<file path="src/rtl/uart_pkg.sv">
// Shared types and defaults for the oversampled UART receiver.
// UART_RX_PARITY_EN (optional) adds an even-parity bit between data and stop.
package uart_pkg;

  localparam int unsigned UART_DATA_BITS  = 8;
  localparam int unsigned UART_OVERSAMPLE = 16;

  // Level of an idle serial line (also the stop-bit level)
  localparam logic UART_IDLE_LEVEL = 1'b1;

  typedef enum logic [2:0] {
    IDLE,
    START,
    DATA,
    PARITY,
    STOP,
    WAIT_HIGH
  } rx_state_e;

endpackage

</file>
<file path="src/rtl/uart_rx_oversampled_if.sv">
// Serial-side and byte-side signals of the UART receiver.
// UART_RX_PARITY_EN adds the Parity_Err status line.
interface uart_rx_oversampled_if
  import uart_pkg::*;
#(
  parameter int unsigned DATA_BITS = UART_DATA_BITS
);

  logic                 Baud_Tick;
  logic                 Rx_In;
  logic [DATA_BITS-1:0] Rx_Data;
  logic                 Rx_Valid;
  logic                 Frame_Err;
  logic                 Busy;
`ifdef UART_RX_PARITY_EN
  logic                 Parity_Err;
`endif

  // Driver side: supplies the baud enable and the serial line
  modport master (
    output Baud_Tick,
    output Rx_In,
    input  Rx_Data,
    input  Rx_Valid,
    input  Frame_Err,
`ifdef UART_RX_PARITY_EN
    input  Parity_Err,
`endif
    input  Busy
  );

  // Receiver side
  modport slave (
    input  Baud_Tick,
    input  Rx_In,
    output Rx_Data,
    output Rx_Valid,
    output Frame_Err,
`ifdef UART_RX_PARITY_EN
    output Parity_Err,
`endif
    output Busy
  );

endinterface

</file>
<file path="src/rtl/uart_rx_sync.sv">
// Two-flop synchroniser for the asynchronous serial line; resets to idle level.
module uart_rx_sync
  import uart_pkg::*;
(
  input  logic Clock_In,
  input  logic Reset,
  input  logic async_in,
  output logic sync_out
);

  logic meta_q;

  always_ff @(posedge Clock_In) begin
    if (Reset) begin
      meta_q   <= UART_IDLE_LEVEL;
      sync_out <= UART_IDLE_LEVEL;
    end else begin
      meta_q   <= async_in;
      sync_out <= meta_q;
    end
  end

endmodule

</file>
<file path="src/rtl/uart_rx_oversampled.sv">
// Oversampling UART receiver: finds mid-bit points from Baud_Tick and deserialises LSB-first frames.
// UART_RX_PARITY_EN adds an even-parity bit and the Parity_Err output.
module uart_rx_oversampled
  import uart_pkg::*;
#(
  parameter int unsigned DATA_BITS  = UART_DATA_BITS,
  parameter int unsigned OVERSAMPLE = UART_OVERSAMPLE
) (
  input  logic                  Clock_In,
  input  logic                  Reset,
  uart_rx_oversampled_if.slave  bus
);

  localparam int unsigned TICK_W = $clog2(OVERSAMPLE);
  localparam int unsigned BIT_W  = $clog2(DATA_BITS + 1);

  localparam logic [TICK_W-1:0] HALF_LAST = TICK_W'(OVERSAMPLE / 2 - 1);
  localparam logic [TICK_W-1:0] BIT_LAST  = TICK_W'(OVERSAMPLE - 1);
  localparam logic [BIT_W-1:0]  DATA_LAST = BIT_W'(DATA_BITS - 1);

  logic rx_s;

  rx_state_e            state, state_nxt;
  logic [TICK_W-1:0]    tick_cnt, tick_nxt;
  logic [BIT_W-1:0]     bit_cnt, bit_nxt;
  logic [DATA_BITS-1:0] shreg, shreg_nxt;
  logic [DATA_BITS-1:0] rx_data, data_nxt;
  logic                 rx_valid, valid_nxt;
  logic                 frame_err, ferr_nxt;
  logic                 busy, busy_nxt;
`ifdef UART_RX_PARITY_EN
  logic                 par_bit, par_bit_nxt;
  logic                 parity_err, perr_nxt;
`endif

  uart_rx_sync u_sync (
    .Clock_In (Clock_In),
    .Reset    (Reset),
    .async_in (bus.Rx_In),
    .sync_out (rx_s)
  );

  // State and datapath registers
  always_ff @(posedge Clock_In) begin
    if (Reset) begin
      state     <= IDLE;
      tick_cnt  <= '0;
      bit_cnt   <= '0;
      shreg     <= '0;
      rx_data   <= '0;
      rx_valid  <= 1'b0;
      frame_err <= 1'b0;
      busy      <= 1'b0;
`ifdef UART_RX_PARITY_EN
      par_bit    <= 1'b0;
      parity_err <= 1'b0;
`endif
    end else begin
      state     <= state_nxt;
      tick_cnt  <= tick_nxt;
      bit_cnt   <= bit_nxt;
      shreg     <= shreg_nxt;
      rx_data   <= data_nxt;
      rx_valid  <= valid_nxt;
      frame_err <= ferr_nxt;
      busy      <= busy_nxt;
`ifdef UART_RX_PARITY_EN
      par_bit    <= par_bit_nxt;
      parity_err <= perr_nxt;
`endif
    end
  end

  // Next state; nothing but the valid strobe moves without a baud tick
  always_comb begin
    state_nxt = state;
    tick_nxt  = tick_cnt;
    bit_nxt   = bit_cnt;
    shreg_nxt = shreg;
    data_nxt  = rx_data;
    ferr_nxt  = frame_err;
    valid_nxt = 1'b0;
`ifdef UART_RX_PARITY_EN
    par_bit_nxt = par_bit;
    perr_nxt    = parity_err;
`endif
    if (bus.Baud_Tick) begin
      tick_nxt = tick_cnt + TICK_W'(1);
      unique case (state)
        IDLE: begin
          tick_nxt = '0;
          if (rx_s != UART_IDLE_LEVEL) state_nxt = START;
        end
        START: begin
          if (tick_cnt == HALF_LAST) begin
            tick_nxt  = '0;
            state_nxt = (rx_s == UART_IDLE_LEVEL) ? IDLE : DATA;
          end
        end
        DATA: begin
          if (tick_cnt == BIT_LAST) begin
            tick_nxt  = '0;
            shreg_nxt = {rx_s, shreg[DATA_BITS-1:1]};
            bit_nxt   = bit_cnt + BIT_W'(1);
            if (bit_cnt == DATA_LAST) begin
              bit_nxt = '0;
`ifdef UART_RX_PARITY_EN
              state_nxt = PARITY;
`else
              state_nxt = STOP;
`endif
            end
          end
        end
`ifdef UART_RX_PARITY_EN
        PARITY: begin
          if (tick_cnt == BIT_LAST) begin
            tick_nxt    = '0;
            par_bit_nxt = rx_s;
            state_nxt   = STOP;
          end
        end
`endif
        STOP: begin
          if (tick_cnt == BIT_LAST) begin
            tick_nxt  = '0;
            data_nxt  = shreg;
            ferr_nxt  = (rx_s != UART_IDLE_LEVEL);
            valid_nxt = 1'b1;
`ifdef UART_RX_PARITY_EN
            perr_nxt  = ((^shreg) != par_bit);
`endif
            state_nxt = (rx_s == UART_IDLE_LEVEL) ? IDLE : WAIT_HIGH;
          end
        end
        WAIT_HIGH: begin
          tick_nxt = '0;
          if (rx_s == UART_IDLE_LEVEL) state_nxt = IDLE;
        end
        default: begin
          tick_nxt  = '0;
          bit_nxt   = '0;
          state_nxt = IDLE;
        end
      endcase
    end
    busy_nxt = state_nxt inside {START, DATA, PARITY, STOP};
  end

  assign bus.Rx_Data   = rx_data;
  assign bus.Rx_Valid  = rx_valid;
  assign bus.Frame_Err = frame_err;
  assign bus.Busy      = busy;
`ifdef UART_RX_PARITY_EN
  assign bus.Parity_Err = parity_err;
`endif

endmodule

</file>
<file path="src/flat_wrapper.sv">
// flat-port wrapper written by rule: the top's interface ports become plain ports
module uart_rx_oversampled_flat import uart_pkg::*;
#(
  parameter int unsigned DATA_BITS  = UART_DATA_BITS,
  parameter int unsigned OVERSAMPLE = UART_OVERSAMPLE
)
  (Clock_In, Reset, bus_Baud_Tick, bus_Rx_In, bus_Rx_Data, bus_Rx_Valid, bus_Frame_Err, bus_Busy);
  uart_rx_oversampled_if #(.DATA_BITS(DATA_BITS)) bus_i ();
  input  logic Clock_In;
  input  logic Reset;
  input wire logic [$bits(bus_i.Baud_Tick)-1:0] bus_Baud_Tick;
  input wire logic [$bits(bus_i.Rx_In)-1:0] bus_Rx_In;
  output wire logic [$bits(bus_i.Rx_Data)-1:0] bus_Rx_Data;
  output wire logic [$bits(bus_i.Rx_Valid)-1:0] bus_Rx_Valid;
  output wire logic [$bits(bus_i.Frame_Err)-1:0] bus_Frame_Err;
  output wire logic [$bits(bus_i.Busy)-1:0] bus_Busy;
  assign bus_i.Baud_Tick = bus_Baud_Tick;
  assign bus_i.Rx_In = bus_Rx_In;
  assign bus_Rx_Data = bus_i.Rx_Data;
  assign bus_Rx_Valid = bus_i.Rx_Valid;
  assign bus_Frame_Err = bus_i.Frame_Err;
  assign bus_Busy = bus_i.Busy;
  uart_rx_oversampled #(.DATA_BITS(DATA_BITS), .OVERSAMPLE(OVERSAMPLE)) u_core (.Clock_In(Clock_In), .Reset(Reset), .bus(bus_i));
endmodule
</file>
<file path="config.mk">
export PLATFORM = ihp-sg13g2
export DESIGN_NAME = uart_rx_oversampled_flat
export DESIGN_NICKNAME = d
export VERILOG_FILES = /design/src/rtl/uart_pkg.sv /design/src/rtl/uart_rx_oversampled_if.sv /design/src/rtl/uart_rx_sync.sv /design/src/rtl/uart_rx_oversampled.sv /design/src/flat_wrapper.sv
export SDC_FILE = /design/constraint.sdc
export NUM_CORES = 1
export LEC_CHECK = 0
export BUFFER_PORTS_ARGS = -buffer_cell sg13g2_buf_2
export CAP_MARGIN = 20
export CORE_MARGIN = 25
export CORE_UTILIZATION = 41
export DETAILED_ROUTE_END_ITERATION = 6
export PLACE_DENSITY = 0.62
export SYNTH_ARGS = -nofsm -noshare
export SYNTH_HDL_FRONTEND = slang
export SYNTH_HIERARCHICAL = 1
export SYNTH_SLANG_ARGS = --single-unit
</file>
<file path="constraint.sdc">
create_clock -name Clock_In -period 1.6 [get_ports Clock_In]
set_input_delay 0.16 -clock Clock_In [delete_from_list [all_inputs] [get_ports Clock_In]]
set_output_delay 0.16 -clock Clock_In [all_outputs]
set_load 0.02 [all_outputs]
</file>
<file path="ihp-sg13g2_excerpts/config.mk">
# Excerpt of ihp-sg13g2/config.mk
# A value set with ?= is a default, which the design's own settings replace.
export DONT_USE_CELLS += \
sg13g2_lgcp_1 \
sg13g2_sighold \
sg13g2_slgcp_1 \
sg13g2_dfrbp_2
export IO_PLACER_V ?= Metal2
export IO_PLACER_H ?= Metal3
export CORE_MARGIN ?= 17.5
export PLACE_DENSITY ?= 0.65
export MIN_ROUTING_LAYER    ?= Metal2
export MAX_ROUTING_LAYER    ?= Metal5
</file>
<file path="ihp-sg13g2_excerpts/tech.lef">
# Excerpt of ihp-sg13g2/lef/sg13g2_tech.lef
LAYER Metal2
  TYPE ROUTING ;
  DIRECTION VERTICAL ;
  PITCH 0.48 ;
  WIDTH 0.20 ;
END Metal2
LAYER Metal3
  TYPE ROUTING ;
  DIRECTION HORIZONTAL ;
  PITCH 0.42 ;
  WIDTH 0.20 ;
END Metal3
LAYER Metal4
  TYPE ROUTING ;
  DIRECTION VERTICAL ;
  PITCH 0.48 ;
  WIDTH 0.20 ;
END Metal4
LAYER Metal5
  TYPE ROUTING ;
  DIRECTION HORIZONTAL ;
  PITCH 0.42 ;
  WIDTH 0.20 ;
END Metal5
# Excerpt of ihp-sg13g2/lef/sg13g2_stdcell.lef
SITE CoreSite
  CLASS CORE ;
  SIZE 0.48 BY 3.78 ;
END CoreSite
</file>
<file path="ihp-sg13g2_excerpts/setRC.tcl">
# Excerpt of ihp-sg13g2/setRC.tcl
# kohm/um and pF/um, for estimates until the routed wires are extracted.
set_layer_rc -layer Metal2 -resistance 2.53519E-03 -capacitance 1.69121E-04
set_layer_rc -layer Metal3 -resistance 1.54329E-03 -capacitance 1.82832E-04
set_layer_rc -layer Metal4 -resistance 6.31424E-04 -capacitance 1.66454E-04
set_layer_rc -layer Metal5 -resistance 6.84051E-04 -capacitance 8.57431E-05
set_wire_rc -signal -resistance 2.07259E-03 -capacitance 1.73072E-04
set_wire_rc -clock -resistance 2.48603E-03 -capacitance 1.44812E-04
</file>
<file path="ihp-sg13g2_excerpts/cells.lib">
/* Excerpt of the cell library that the flow read, with its values unchanged. It holds, for a
   selection of cell families, the type with the most total area after synthesis of the first run.
   It also covers part of the worst setup path after layout of the first run. Some of that path's
   arcs have their delay table, with only the index points near the path's slews and loads. Where
   several tables fit an arc's edges, the slowest sets its delay; tables that set no delay on this
   path are left out. Further tables are examples, with their first few index points only. Other
   cells, attributes and tables are omitted. */
/* ihp-sg13g2/lib/sg13g2_stdcell_typ_1p20V_25C.lib */
library (sg13g2_stdcell_typ_1p20V_25C) {
  delay_model : table_lookup;
  capacitive_load_unit (1,pf);
  leakage_power_unit : "1pW";
  time_unit : "1ns";
  voltage_unit : "1V";
  nom_temperature : 25;
  nom_voltage : 1.2;
  operating_conditions (sg13g2_stdcell_typ_1p20V_25C) {
    process : 1;
    temperature : 25;
    voltage : 1.2;
  }
  power_lut_template (POWER_7x7ds1) {
    variable_1 : input_transition_time;
    variable_2 : total_output_net_capacitance;
  }
  lu_table_template (TIMING_DELAY_7x7ds1) {
    variable_1 : input_net_transition;
    variable_2 : total_output_net_capacitance;
  }
  power_lut_template (passive_POWER_7x1ds1) {
    variable_1 : input_transition_time;
  }
  cell (sg13g2_a21oi_1) {
    area : 9.072;
    cell_leakage_power : 114.477;
    pin (Y) {
      direction : "output";
      function : "!((A1*A2)+B1)";
    }
    pin (A1) {
      direction : "input";
      capacitance : 0.00301392;
      rise_capacitance : 0.00298592;
      fall_capacitance : 0.00304192;
    }
    pin (A2) {
      direction : "input";
      capacitance : 0.00304949;
      rise_capacitance : 0.00309582;
      fall_capacitance : 0.00300316;
    }
    pin (B1) {
      direction : "input";
      capacitance : 0.00287829;
      rise_capacitance : 0.0029488;
      fall_capacitance : 0.00280779;
    }
  }
  cell (sg13g2_and4_1) {
    area : 14.5152;
    pin (X) {
      direction : "output";
      function : "(A*B*C*D)";
      timing () {
        related_pin : "B";
        timing_sense : positive_unate;
        timing_type : combinational;
        cell_rise (TIMING_DELAY_7x7ds1) {
          index_1 ("0.0966, 0.174, 0.3294");
          index_2 ("0.001, 0.0234, 0.039");
          values ( \
            "0.157046, 0.240545, 0.285983", \
            "0.18056, 0.26552, 0.311143", \
            "0.217087, 0.304998, 0.350972" \
          );
        }
      }
    }
    pin (A) {
      direction : "input";
      capacitance : 0.00236977;
      rise_capacitance : 0.0023564;
      fall_capacitance : 0.00238314;
    }
    pin (B) {
      direction : "input";
      capacitance : 0.00249579;
      rise_capacitance : 0.00253026;
      fall_capacitance : 0.00246131;
    }
    pin (C) {
      direction : "input";
      capacitance : 0.00249119;
      rise_capacitance : 0.00253497;
      fall_capacitance : 0.00244741;
    }
    pin (D) {
      direction : "input";
      capacitance : 0.00249915;
      rise_capacitance : 0.00255237;
      fall_capacitance : 0.00244592;
    }
  }
  cell (sg13g2_buf_1) {
    area : 7.2576;
    pin (X) {
      direction : "output";
      function : "A";
      timing () {
        related_pin : "A";
        timing_sense : positive_unate;
        timing_type : combinational;
        cell_rise (TIMING_DELAY_7x7ds1) {
          index_1 ("0.0186, 0.0966, 0.174");
          index_2 ("0.0234, 0.039");
          values ( \
            "0.115315, 0.158891", \
            "0.149228, 0.192875", \
            "0.170779, 0.214343" \
          );
        }
      }
    }
    pin (A) {
      direction : "input";
      capacitance : 0.00226339;
      rise_capacitance : 0.00229273;
      fall_capacitance : 0.00223405;
    }
  }
  cell (sg13g2_buf_8) {
    area : 23.5872;
    cell_leakage_power : 692.69;
    pin (X) {
      direction : "output";
      function : "A";
    }
    pin (A) {
      direction : "input";
      capacitance : 0.00856578;
      rise_capacitance : 0.00870885;
      fall_capacitance : 0.00842272;
    }
  }
  cell (sg13g2_dfrbpq_1) {
    area : 48.9888;
    cell_leakage_power : 510.516;
    pin (Q) {
      direction : "output";
      function : "IQ";
      timing () {
        related_pin : "CLK";
        timing_sense : non_unate;
        timing_type : rising_edge;
        cell_rise (TIMING_DELAY_7x7ds1) {
          index_1 ("0.0186, 0.0966");
          index_2 ("0.0234, 0.039");
          values ( \
            "0.221556, 0.264872", \
            "0.259702, 0.303134" \
          );
        }
      }
    }
    pin (CLK) {
      direction : "input";
      capacitance : 0.00276968;
      rise_capacitance : 0.00296935;
      fall_capacitance : 0.00253673;
      internal_power () {
        rise_power (passive_POWER_7x1ds1) {
          index_1 ("0.0186, 0.0966, 0.174");
          values ( \
            "0.0110468, 0.0106605, 0.0106869" \
          );
        }
      }
    }
    pin (D) {
      direction : "input";
      capacitance : 0.00141962;
      rise_capacitance : 0.00140953;
      fall_capacitance : 0.00142972;
    }
    pin (RESET_B) {
      direction : "input";
      capacitance : 0.00508666;
      rise_capacitance : 0.00509659;
      fall_capacitance : 0.00507838;
    }
    ff (IQ,IQN) {
      clear : "RESET_B'";
      clocked_on : "CLK";
      next_state : "D";
    }
  }
  cell (sg13g2_mux2_1) {
    area : 18.144;
    pin (X) {
      direction : "output";
      function : "(!S*A0)+(S*A1)";
      timing () {
        related_pin : "S";
        timing_sense : negative_unate;
        timing_type : combinational;
        when : "(A0 * !A1)";
        cell_rise (TIMING_DELAY_7x7ds1) {
          index_1 ("0.0186, 0.0966, 0.174");
          index_2 ("0.001, 0.0234");
          values ( \
            "0.115562, 0.184804", \
            "0.148863, 0.218209", \
            "0.169573, 0.238893" \
          );
        }
      }
    }
    pin (A0) {
      direction : "input";
      capacitance : 0.00278055;
      rise_capacitance : 0.00282301;
      fall_capacitance : 0.00273808;
    }
    pin (A1) {
      direction : "input";
      capacitance : 0.00288461;
      rise_capacitance : 0.0029269;
      fall_capacitance : 0.00284232;
    }
    pin (S) {
      direction : "input";
      capacitance : 0.00505031;
      rise_capacitance : 0.00509659;
      fall_capacitance : 0.00500403;
    }
  }
  cell (sg13g2_nand2_1) {
    area : 7.2576;
    cell_leakage_power : 81.2456;
    pin (Y) {
      direction : "output";
      function : "!(A*B)";
      internal_power () {
        related_pin : "B";
        rise_power (POWER_7x7ds1) {
          index_1 ("0.0186, 0.0966");
          index_2 ("0.001, 0.0234");
          values ( \
            "0.00191815, 0.00206323", \
            "0.00176814, 0.00192937" \
          );
        }
      }
    }
    pin (A) {
      direction : "input";
      capacitance : 0.00288593;
      rise_capacitance : 0.00292764;
      fall_capacitance : 0.00284422;
    }
    pin (B) {
      direction : "input";
      capacitance : 0.00297812;
      rise_capacitance : 0.00309603;
      fall_capacitance : 0.0028602;
    }
  }
  cell (sg13g2_nand4_1) {
    area : 10.8864;
    pin (Y) {
      direction : "output";
      function : "!(A*B*C*D)";
      timing () {
        related_pin : "A";
        timing_sense : negative_unate;
        timing_type : combinational;
        cell_fall (TIMING_DELAY_7x7ds1) {
          index_1 ("0.0186, 0.0966, 0.174");
          index_2 ("0.001, 0.0234");
          values ( \
            "0.0571422, 0.23621", \
            "0.0832838, 0.269501", \
            "0.101703, 0.302745" \
          );
        }
      }
      timing () {
        related_pin : "C";
        timing_sense : negative_unate;
        timing_type : combinational;
        cell_fall (TIMING_DELAY_7x7ds1) {
          index_1 ("0.0186, 0.0966, 0.174, 0.3294");
          index_2 ("0.001, 0.0234");
          values ( \
            "0.0791897, 0.257114", \
            "0.10484, 0.287102", \
            "0.122763, 0.31317", \
            "0.149237, 0.359991" \
          );
        }
      }
    }
    pin (A) {
      direction : "input";
      capacitance : 0.00287103;
      rise_capacitance : 0.00290247;
      fall_capacitance : 0.00283958;
    }
    pin (B) {
      direction : "input";
      capacitance : 0.00301034;
      rise_capacitance : 0.00310698;
      fall_capacitance : 0.00291369;
    }
    pin (C) {
      direction : "input";
      capacitance : 0.00302907;
      rise_capacitance : 0.00313842;
      fall_capacitance : 0.00291972;
    }
    pin (D) {
      direction : "input";
      capacitance : 0.00299934;
      rise_capacitance : 0.00312127;
      fall_capacitance : 0.00287742;
    }
  }
  cell (sg13g2_o21ai_1) {
    area : 9.072;
    pin (Y) {
      direction : "output";
      function : "!((A1+A2)*B1)";
      timing () {
        related_pin : "B1";
        timing_sense : negative_unate;
        timing_type : combinational;
        when : "(!A1 * A2)";
        cell_rise (TIMING_DELAY_7x7ds1) {
          index_1 ("0.0966, 0.174");
          index_2 ("0.001, 0.0234");
          values ( \
            "0.049992, 0.147256", \
            "0.0625123, 0.18345" \
          );
        }
      }
    }
    pin (A1) {
      direction : "input";
      capacitance : 0.00337155;
      rise_capacitance : 0.00346418;
      fall_capacitance : 0.00327892;
    }
    pin (A2) {
      direction : "input";
      capacitance : 0.0033406;
      rise_capacitance : 0.00352754;
      fall_capacitance : 0.00315366;
    }
    pin (B1) {
      direction : "input";
      capacitance : 0.00320963;
      rise_capacitance : 0.00329962;
      fall_capacitance : 0.00311964;
    }
  }
}
</file>
# The excerpt's cells in the synthesized netlist of the first run

Instances and area:

| cell type                     | count | area (sq um) |
|---|---|---|
| dfrbpq_1                      | 32    | 1567.6 |
| nand2_1                       | 39    | 283.0 |
| a21oi_1                       | 25    | 226.8 |
| buf_8                         | 4     | 94.3 |
| nand4_1                       | 7     | 76.2 |
| o21ai_1                       | 7     | 63.5 |
| buf_1                         | 6     | 43.5 |
| mux2_1                        | 1     | 18.1 |
| and4_1                        | 1     | 14.5 |
| types not in the excerpt (21) | 58    | 562.4 |
| total                         | 180   | 2950.1 |

# Slew, load and delay along the final worst setup path of the first run

With extracted wires. A load is pins plus wire; the timer also models wire resistance, so a delay can differ from the table's value at that load.

Kind: register to register
Clock arrival at the launching flip-flop: 0.2166 ns

Arcs:

| cell type | timing arc | edge in and out | wire delay to the input (ns) | input slew (ns) | load capacitance (pF) | arc delay (ns) | arrival at the output (ns) |
|---|---|---|---|---|---|---|---|
| dfrbpq_1  | CLK to Q   | rise to rise    | 0.0000                       | 0.0353          | 0.0267                | 0.2386         | 0.4553 |
| and4_1    | B to X     | rise to rise    | 0.0003                       | 0.1140          | 0.0118                | 0.2026         | 0.6582 |
| buf_1     | A to X     | rise to rise    | 0.0002                       | 0.0712          | 0.0271                | 0.1486         | 0.8069 |
| nand4_1   | C to Y     | rise to fall    | 0.0001                       | 0.1166          | 0.0049                | 0.1414         | 0.9485 |
| o21ai_1   | B1 to Y    | fall to rise    | 0.0000                       | 0.1007          | 0.0079                | 0.0809         | 1.0294 |
| nand4_1   | A to Y     | rise to fall    | 0.0000                       | 0.1185          | 0.0071                | 0.1406         | 1.1701 |
| mux2_1    | S to X     | fall to rise    | 0.0001                       | 0.1225          | 0.0019                | 0.1586         | 1.3289 |

Arrival: 1.3289 ns
Required time: 1.7014 ns
Slack: 0.3726 ns

==> impl_metrics.yaml, run 1 <==
drt:
  drtIter0Drc: 72
  drtAntennaViolNets: 0
  drcViolationCount: 0
  routed_wl_um: 4580
  dr.pass1.iters: 4
  wl_per_cell_um: 19.7
  dr_total_vias: 1277
  viasPerCell: 5.48
sta:
  rsz0062_at_grt: "false"
  whs_ns: 0.103
  fin_setup_tns_ns: 0
  min_period_ns: 1.23
  drv_fanout: 0
  finalSetupViolations: 0
  max_freq_mhz: 815
  drv_slew: 0
  finalHoldViolCount: 0
  max-slew-margin-rel: 0.862
  fin_crit_sh: 0.767
  clock-skew-final_ns: 0.00362
  worst_slew_pin_slew_ns: 0.346
yosys:
  yosysTopAreaCell: "dfrbpq_1"
  yosysUniqueCellTypes: 30
  synth_comb_area_leader: "simple AND/OR/NAND/NOR gates"
  yosys.area_share.simple: 0.260
  yosysMostFrequentCell: "nand2_1"
  synth.ff_latch_count: 32
  synth_cells: 180
  synth_compound_area_frac: 0.119
  muxShareOfSynthArea: 0.00615
  synth_top_area_frac: 0.531
  synth_area_leaders: "dfrbpq_1, nand2_1, a21oi_1, buf_8, nor2_1"
  ys.flop_type: "dfrbpq_1"
  yosys-top-cells-count: "nand2_1, dfrbpq_1, a21oi_1"
  yosysWarningCount: 5
  syn_avg_cell_area_um2: 16.4
  synth_xor_area_frac: 0.0148
  synthesis.area_um2: 2950
  synth_seq_area_share: 0.531
place:
  gp_congestion: 0.481
  dpl.hpwl_um: 3470
  portBuffers: 14
grt:
  antenna_found_initial: 0
  grt_pass1_vias: 1249
  grt_usage: 0.0378
  grt_pass1_wl_um: 7330
  grt_max_degree: 9
  gr-total-overflow: 0
cells_and_area:
  fillCellCount: 427
  multi_input_area_um2: 1180
  regArea_um2: 1570
  nets: 239
  area_growth_pct: 13.4
  drive_gt1_frac: 0.116
  antennaDiodeCount: 0
clock_tree:
  cts_made_buffers: 9
  cts_setup_buffers: 0
  insertion_delay_ns: 0.22
  cts_tree: "done"
  root_buffer: "buf_4"
  cts.clk_slew.worst_paths_ns: 0.04
  clock_path_buffers: 2
  cts_max_level: 3
  postCtsHoldBufs: 0
  cts_resized: 0
  cts_sinks: 32
die:
  fp-row-count: 22
  fp.dieH_um: 135
  ios: 15
  initial_core_util: 0.422
  core_area_um2: 6990
  nWellTaps: 0
  design.die.area_um2: 18200
  die_width_um: 135
setup_path:
  worst-setup-path-type: "flop to flop"
  path_common_cell: "nand4_1"
  crit_chain: "and4_1, buf_1, nand4_1, o21ai_1, nand4_1, mux2_1"
  worstPathRequired_ns: 1.70
  crit_path_max_incr_delay_ns: 0.24
  endpoint_kind: "flop"
  path_buf_inv: 1
  cp_top_family: "simple AND/OR/NAND/NOR gates"
  cp.arrival_ns: 1.33
  cpMaxStageDelayCell: "dfrbpq_1"
  start_kind: "flop"
  cp_max_fo: 7
power:
  p_leak_nw: 238
  p_total_mw: 1.51
  power.density_nw_per_um2: 452
  max-vdd-ir-drop_uv: 3320
worst_hold_path:
  hp-class: "primary input to flop"
outcome:
  status: "finished clean"
job:
  cap_violations: 0
-- through the flow --
| stage | instances | cell area [um2] | setup slack (ns) | utilization |
|---|---|---|---|---|
| 2_1_floorplan | 210 | 3170 | 0.429 | - |
| 5_1_grt | 233 | 3350 | 0.244 | 0.479 |
| 3_3_place_gp | 224 | 3220 | 0.411 | 0.460 |
| 4_1_cts | 233 | 3350 | 0.374 | 0.479 |
| 3_5_place_dp | 224 | 3220 | 0.383 | 0.460 |
| 6_report | 233 | 3350 | 0.373 | 0.479 |
-- flip-flops by register name, indices dropped and copies added, names as in the netlist --
name,cells
u_core/tick_cnt,4
u_core/bus.Rx_Valid,1
u_core/shreg,8
u_core/u_sync/meta_q,1
u_core/u_sync/sync_out,1
u_core/state,3
u_core/bus.Busy,1
u_core/bus.Rx_Data,8
u_core/bit_cnt,4
u_core/bus.Frame_Err,1
-- cell families (layout without fill, tap and decap cells) --
| family | after synthesis | count (layout) |
|---|---|---|
| buffers and inverters | 16 | 39 |
| muxes | 1 | 1 |
| DFF | 32 | 32 |
| other | 2 | 32 |
| and+or+nand+nor | 89 | 89 |
| xor gates and xnor gates | 3 | 3 |
| AOI/OAI and AO/OA | 37 | 37 |
-- final timing paths --
path / start / endpoint / slack, ns / cells past startpoint
setup / recovery: u_core/tick_cnt[0]$_SDFFE_PP0P_ / u_core/bus.Busy$_SDFF_PP0_ / 0.37 / 6
hold / removal: bus_Rx_In / u_core/u_sync/meta_q$_SDFF_PP1_ / 0.10 / 2
setup reg to reg: u_core/tick_cnt[0]$_SDFFE_PP0P_ / u_core/bus.Busy$_SDFF_PP0_ / 0.37 / 6
hold reg to reg: u_core/bit_cnt[3]$_SDFFE_PP0P_ / u_core/bit_cnt[3]$_SDFFE_PP0P_ / 0.28 / 2
-- report_power, final --
group	switching [mW]	internal, mW
sequential	0.00449	1.08
clock	0.174	0.205
combinational	0.0288	0.0144
-- area by class of cell --
cell class | count | share of cell area
clock buffer | 9 | 0.0390
inverter | 4 | 0.00651
multi-input combinational | 130 | 0.352
sequential | 32 | 0.469
tie | 32 | 0.0694
timing repair buffer | 26 | 0.0640
-- per-layer routing --
layer / track usage / vias to the layer above / wire (um)
Metal5: 0 / - / 0
Metal4: 0 / 0 / 120
Metal3: 0.0610 / 20 / 2100
Metal2: 0.0937 / 548 / 2360
Metal1: - / 709 / -
-- cell usage in the layout, fill, tap and decap left out, types with 7 or more instances in the layout --
cell type,instances
a21oi_1,25
buf_1,12
dfrbpq_1,32
buf_4,9
nand4_1,7
nand2_1,39
tiehi,32
buf_2,14
nor2_1,12
o21ai_1,7
Power figures use the tool's default switching activity.
==> inputs of run 2 (changes only) <==
==> constraint.sdc (replaced) <==
create_clock -name Clock_In -period 1.2 [get_ports Clock_In]
set_input_delay 0.12 -clock Clock_In [delete_from_list [all_inputs] [get_ports Clock_In]]
set_output_delay 0.12 -clock Clock_In [all_outputs]
set_load 0.02 [all_outputs]
==> impl_metrics.yaml, run 2 (synthesized netlist as in run 1, its figures left out) <==
setup_path:
  endpoint_kind: "flop"
  crit_path_max_incr_delay_ns: 0.22
  cp.arrival_ns: 1.20
  cp_top_family: "simple AND/OR/NAND/NOR gates"
  worstPathRequired_ns: 1.31
  cp_max_fo: 5
  worst-setup-path-type: "flop to flop"
  cpMaxStageDelayCell: "dfrbpq_1"
  path_common_cell: "and3_1"
  crit_chain: "and4_2, and3_1, nand4_1, buf_2, and3_1, mux2_1"
  path_buf_inv: 1
  start_kind: "flop"
cells_and_area:
  area_growth_pct: 15.7
  fin_area_um2: 3410
  final_common_cell: "nand2_1"
  nets: 246
  final_cells: 240
  drive_gt1_frac: 0.138
  antennaDiodeCount: 0
  final_cell_mix: "nand2_1, dfrbpq_1, tiehi"
die:
  nWellTaps: 0
  die_width_um: 135
  design.die.area_um2: 18200
  ios: 15
  initial_core_util: 0.422
  fp-row-count: 22
  fp.dieH_um: 135
  core_area_um2: 6990
sta:
  min_period_ns: 1.10
  clock-skew-final_ns: 0.00825
  fin_setup_tns_ns: 0
  finalHoldViolCount: 0
  drv_slew: 0
  fin_crit_sh: 0.913
  max-slew-margin-rel: 0.912
  worst_slew_pin_slew_ns: 0.222
  max_freq_mhz: 913
  drv_fanout: 0
  rsz0062_at_grt: "false"
  finalSetupViolations: 0
power:
  max-vdd-ir-drop_uv: 4610
  p_leak_nw: 229
  p_clk_frac: 0.254
  p_seq_frac: 0.714
  p_sw_frac: 0.142
  p_int_mw: 1.74
  power.density_nw_per_um2: 595
  p_switching_uw: 288
  comb_power_share: 0.032
drt:
  routed_wl_um: 4460
  dr_total_vias: 1281
  dr.pass1.iters: 4
  drtIter0Drc: 50
  drcViolationCount: 0
  drtAntennaViolNets: 0
  wl_per_cell_um: 18.6
  viasPerCell: 5.34
place:
  portBuffers: 14
  gp_congestion: 0.479
  dp_cells: 230
  dpl-instance-area_um2: 3270
  dpl.hpwl_um: 3410
clock_tree:
  cts_tree: "done"
  cts_made_buffers: 9
  postCtsHoldBufs: 0
  cts.clk_slew.worst_paths_ns: 0.04
  clock_path_buffers: 2
  root_buffer: "buf_4"
  cts_sinks: 32
  cts_max_level: 3
  insertion_delay_ns: 0.23
grt:
  antenna_found_initial: 0
  grt_pass1_vias: 1284
  grt_pass1_wl_um: 7240
  grt_usage: 0.0368
  gr-total-overflow: 0
  grt_max_degree: 9
outcome:
  status: "finished clean"
worst_hold_path:
  hp-class: "primary input to flop"
job:
  cap_violations: 0
run 2: changes by cell type in the layout (fill, tap and decap cells not counted):
cell    before  now
buf_2       14   18
and4_2       1    2
buf_1       12   14
and4_1       1    0
buf_4        9   10
run 2: timing repair:
action,4_1_cts,5_1_grt
gates cloned,0,0
setup buffers,0,1
pin swaps,1,2
setup endpoints to repair,1,12
gates resized for setup,0,3
run 2: stage by stage:
step / utilization / hold WS (ns) / power (mW) / setup WS [ns]
after global placement: 0.468 / 0.266 / 1.53 / 0.0220
after global routing: 0.489 / 0.0571 / 2.10 / 0.00454
after CTS: 0.486 / 0.0585 / 2.05 / 0.00522
final: 0.489 / 0.0644 / 2.03 / 0.104
after detailed placement: 0.468 / 0.270 / 1.53 / 0.0178
after floorplan: - / 0.225 / 1.51 / 0.0286
run 2: cell type report:
| cell class | instances | area (um2) |
|---|---|---|
| fill | 445 | 3570 |
| tie | 32 | 232 |
| clock buffer | 9 | 131 |
| sequential | 32 | 1570 |
| timing repair buffer | 33 | 279 |
| inverter | 4 | 21.8 |
| multi-input combinational | 130 | 1180 |
run 2: metal layers:
layer / track usage / vias up / wire length [um]
Metal2: 0.0870 / 546 / 2290
Metal3: 0.0628 / 12 / 2140
Metal4: 0 / 0 / 26
Metal1: - / 723 / -
Metal5: 0 / - / 0
run 2: path summary, 6_finish.rpt:
check                           slack (ns)  cells past startpoint                         endpoint                            start
worst min-delay path                  0.06                      2  u_core/u_sync/meta_q$_SDFF_PP1_                        bus_Rx_In
worst max register to register        0.10                      6       u_core/bus.Busy$_SDFF_PP0_  u_core/tick_cnt[2]$_SDFFE_PP0P_
worst max-delay path                  0.10                      6       u_core/bus.Busy$_SDFF_PP0_  u_core/tick_cnt[2]$_SDFFE_PP0P_
worst min register to register        0.28                      2   u_core/bit_cnt[3]$_SDFFE_PP0P_   u_core/bit_cnt[3]$_SDFFE_PP0P_
run 2: power groups by stage:
stage,registers [mW],logic (mW),clock network [mW]
floorplan,1.47,0.0424,0
global placement,1.47,0.0628,0
detailed placement,1.47,0.0633,0
CTS,1.45,0.0635,0.535
global route,1.45,0.0729,0.577
finish,1.45,0.0644,0.516
==> inputs of run 3 (changes only) <==
--- a/config.mk
+++ b/config.mk
@@ -7,11 +7,11 @@
 export LEC_CHECK = 0
 export BUFFER_PORTS_ARGS = -buffer_cell sg13g2_buf_2
 export CAP_MARGIN = 20
-export CORE_MARGIN = 25
+export CORE_MARGIN = 22
 export CORE_UTILIZATION = 41
 export DETAILED_ROUTE_END_ITERATION = 6
 export PLACE_DENSITY = 0.62
+export SETUP_SLACK_MARGIN = 0.4
 export SYNTH_ARGS = -nofsm -noshare
 export SYNTH_HDL_FRONTEND = slang
-export SYNTH_HIERARCHICAL = 1
 export SYNTH_SLANG_ARGS = --single-unit
==> impl_metrics.yaml, run 3 <==
setup_path:
  start_kind: "flop"
  worstPathRequired_ns: 1.31
  endpoint_kind: "flop"
  crit_path_max_incr_delay_ns: 0.22
  crit_chain: "and4_2, nand4_1, a221oi_1, buf_1, buf_2, nor2_2"
  path_buf_inv: 2
  cp_max_fo: 5
  cpMaxStageDelayCell: "and4_2"
  cp.arrival_ns: 1.23
  cp_top_family: "simple AND/OR/NAND/NOR gates"
  rrSetupSlack_ns: 0.08
  worst-setup-path-type: "flop to flop"
  r2r_end: "u_core.state[1]$_SDFF_PP0_"
  rr_startpoint: "u_core.tick_cnt[0]$_SDFFE_PP0P_"
  r2r_cells: 6
clock_tree:
  cts_max_level: 3
  postCtsHoldBufs: 0
  cts_sinks: 32
  cts.clk_slew.worst_paths_ns: 0.04
  cts_tree: "done"
  root_buffer: "buf_4"
  insertion_delay_ns: 0.23
  cts_made_buffers: 9
  clock_path_buffers: 2
drt:
  drcViolationCount: 0
  wl_per_cell_um: 21.8
  routed_wl_um: 5860
  viasPerCell: 5.47
  drtAntennaViolNets: 0
  dr.pass1.iters: 4
  drtIter0Drc: 81
  dr_total_vias: 1471
place:
  portBuffers: 14
  preCtsSetupSlack_ns: 0.0807
  dpl-instance-area_um2: 3340
  gp_congestion: 0.466
  dpl.hpwl_um: 3630
die:
  die_width_um: 129
  fp-row-count: 22
  initial_core_util: 0.419
  ios: 15
  core_area_um2: 7030
  design.die.area_um2: 16600
  nWellTaps: 0
  fp.dieH_um: 129
grt:
  grt_pass1_vias: 1509
  antenna_found_initial: 0
  grt_usage: 0.0494
  grt_max_degree: 9
  grt_pass1_wl_um: 8760
  gr-total-overflow: 0
power:
  p_sw_frac: 0.156
  p_int_mw: 1.82
  p_leak_nw: 210
  p_switching_uw: 336
  p_clk_frac: 0.284
  power.density_nw_per_um2: 537
  max-vdd-ir-drop_uv: 5010
  p_seq_frac: 0.675
  comb_power_share: 0.041
cells_and_area:
  fin_area_um2: 4020
  area_growth_pct: 36.4
  utilization: 0.572
  nets: 268
  antennaDiodeCount: 0
  final_cell_mix: "nand2_2, tiehi, buf_1"
  final_common_cell: "nand2_2"
  drive_gt1_frac: 0.413
sta:
  fin_setup_tns_ns: 0
  rsz0062_at_grt: "true"
  max-slew-margin-rel: 0.923
  worst_slew_pin_slew_ns: 0.194
  finalHoldViolCount: 0
  drv_slew: 0
  max_freq_mhz: 893
  drv_fanout: 0
  min_period_ns: 1.12
  finalSetupViolations: 0
  fin_crit_sh: 0.934
  clock-skew-final_ns: 0.00767
  setup_ws_ns: 0.0797
yosys:
  synth_cells: 177
  synth_seq_area_share: 0.532
  yosysUniqueCellTypes: 32
  yosys-top-cells-count: "nand2_1, dfrbpq_1, a21oi_1"
  yosys.area_share.simple: 0.253
  synth_area_leaders: "dfrbpq_1, nand2_1, a21oi_1, buf_8, and2_1"
  yosysTopAreaCell: "dfrbpq_1"
  ys.flop_type: "dfrbpq_1"
  synth_top_area_frac: 0.532
  synth.ff_latch_count: 32
  synth_compound_area_frac: 0.120
  synth_comb_area_leader: "simple AND/OR/NAND/NOR gates"
  yosysMostFrequentCell: "nand2_1"
  synth_xor_area_frac: 0.0246
  yosysWarningCount: 1
  muxShareOfSynthArea: 0.00616
  syn_avg_cell_area_um2: 16.6
  synthesis.area_um2: 2940
job:
  cap_violations: 0
worst_hold_path:
  hold_end: "u_core.u_sync.meta_q$_SDFF_PP1_"
  hold_depth: 2
  hp-class: "primary input to flop"
  hp-start: "bus_Rx_In"
outcome:
  status: "finished clean"
## run 3: cell count changes in the layout (fill, tap and decap cells not counted), sizes merged, moves of 2 or more
cell,delta
buf,+30
nor2,-6
nor2b,+3
a21oi,-2
and2,+2
and3,-2
and4,+2
inv,+2
nand2,-2
nor3,+2
or2,-2
## run 3: power by group through the flow
| stage | Combinational [mW] | Clock, mW | Sequential [mW] |
|---|---|---|---|
| after floorplan | 0.0608 | 0 | 1.47 |
| after global placement | 0.0707 | 0 | 1.47 |
| after detailed placement | 0.0703 | 0 | 1.47 |
| after CTS | 0.0767 | 0.627 | 1.46 |
| after global routing | 0.0980 | 0.666 | 1.46 |
| final | 0.0877 | 0.613 | 1.46 |
## run 3: timing repair
item	CTS	global route
endpoints found under the setup margin	30	30
resized for setup	39	19
setup buffers	17	12
pin swaps	20	12
hold endpoints to repair	0	0
## run 3: kinds of logic (layout without fill, tap and decap cells)
group	count (synthesis)	count (layout)
simple gates	84	84
flops	32	32
compound gates	37	37
mux	1	1
other cells	1	32
xor+xnor	5	5
buf+inv	17	78
## run 3: how the worst max path moves through the flow
| stage | slack [ns] | depth (start not counted) | startpoint | endpoint |
|---|---|---|---|---|
| after detailed placement | 0.08 | 5 | u_core.tick_cnt[0]$_SDFFE_PP0P_ | u_core.bus.Busy$_SDFF_PP0_ |
| after floorplan | 0.20 | 6 | u_core.tick_cnt[3]$_SDFFE_PP0P_ | u_core.bus.Busy$_SDFF_PP0_ |
| after global placement | 0.05 | 5 | u_core.tick_cnt[0]$_SDFFE_PP0P_ | u_core.bus.Busy$_SDFF_PP0_ |
| after CTS | 0.18 | 5 | u_core.tick_cnt[0]$_SDFFE_PP0P_ | u_core.bus.Busy$_SDFF_PP0_ |
| final | 0.08 | 6 | u_core.tick_cnt[0]$_SDFFE_PP0P_ | u_core.state[1]$_SDFF_PP0_ |
| after global routing | 0.02 | 7 | u_core.tick_cnt[0]$_SDFFE_PP0P_ | u_core.state[1]$_SDFF_PP0_ |
## run 3: stage by stage
stage / instances / hold slack [ns] / power (mW)
after global placement: 224 / 0.268 / 1.55
final: 269 / 0.0593 / 2.16
after global routing: 269 / 0.0440 / 2.22
after CTS: 257 / 0.0523 / 2.16
after floorplan: 208 / 0.225 / 1.53
after detailed placement: 224 / 0.273 / 1.54
## run 3: metal layers
metal	routed length, um	global-route usage
Metal2	3130	0.124
Metal3	2390	0.0760
Metal4	340	0.00467
Metal5	1	0
## run 3: cell type report
class	count	area (um2)
tie cells	32	232
clock buffers	16	181
fillers	380	3010
inverters	6	32.7
multi-input cells	127	1420
flip-flops and latches	32	1580
repair buffers	56	570
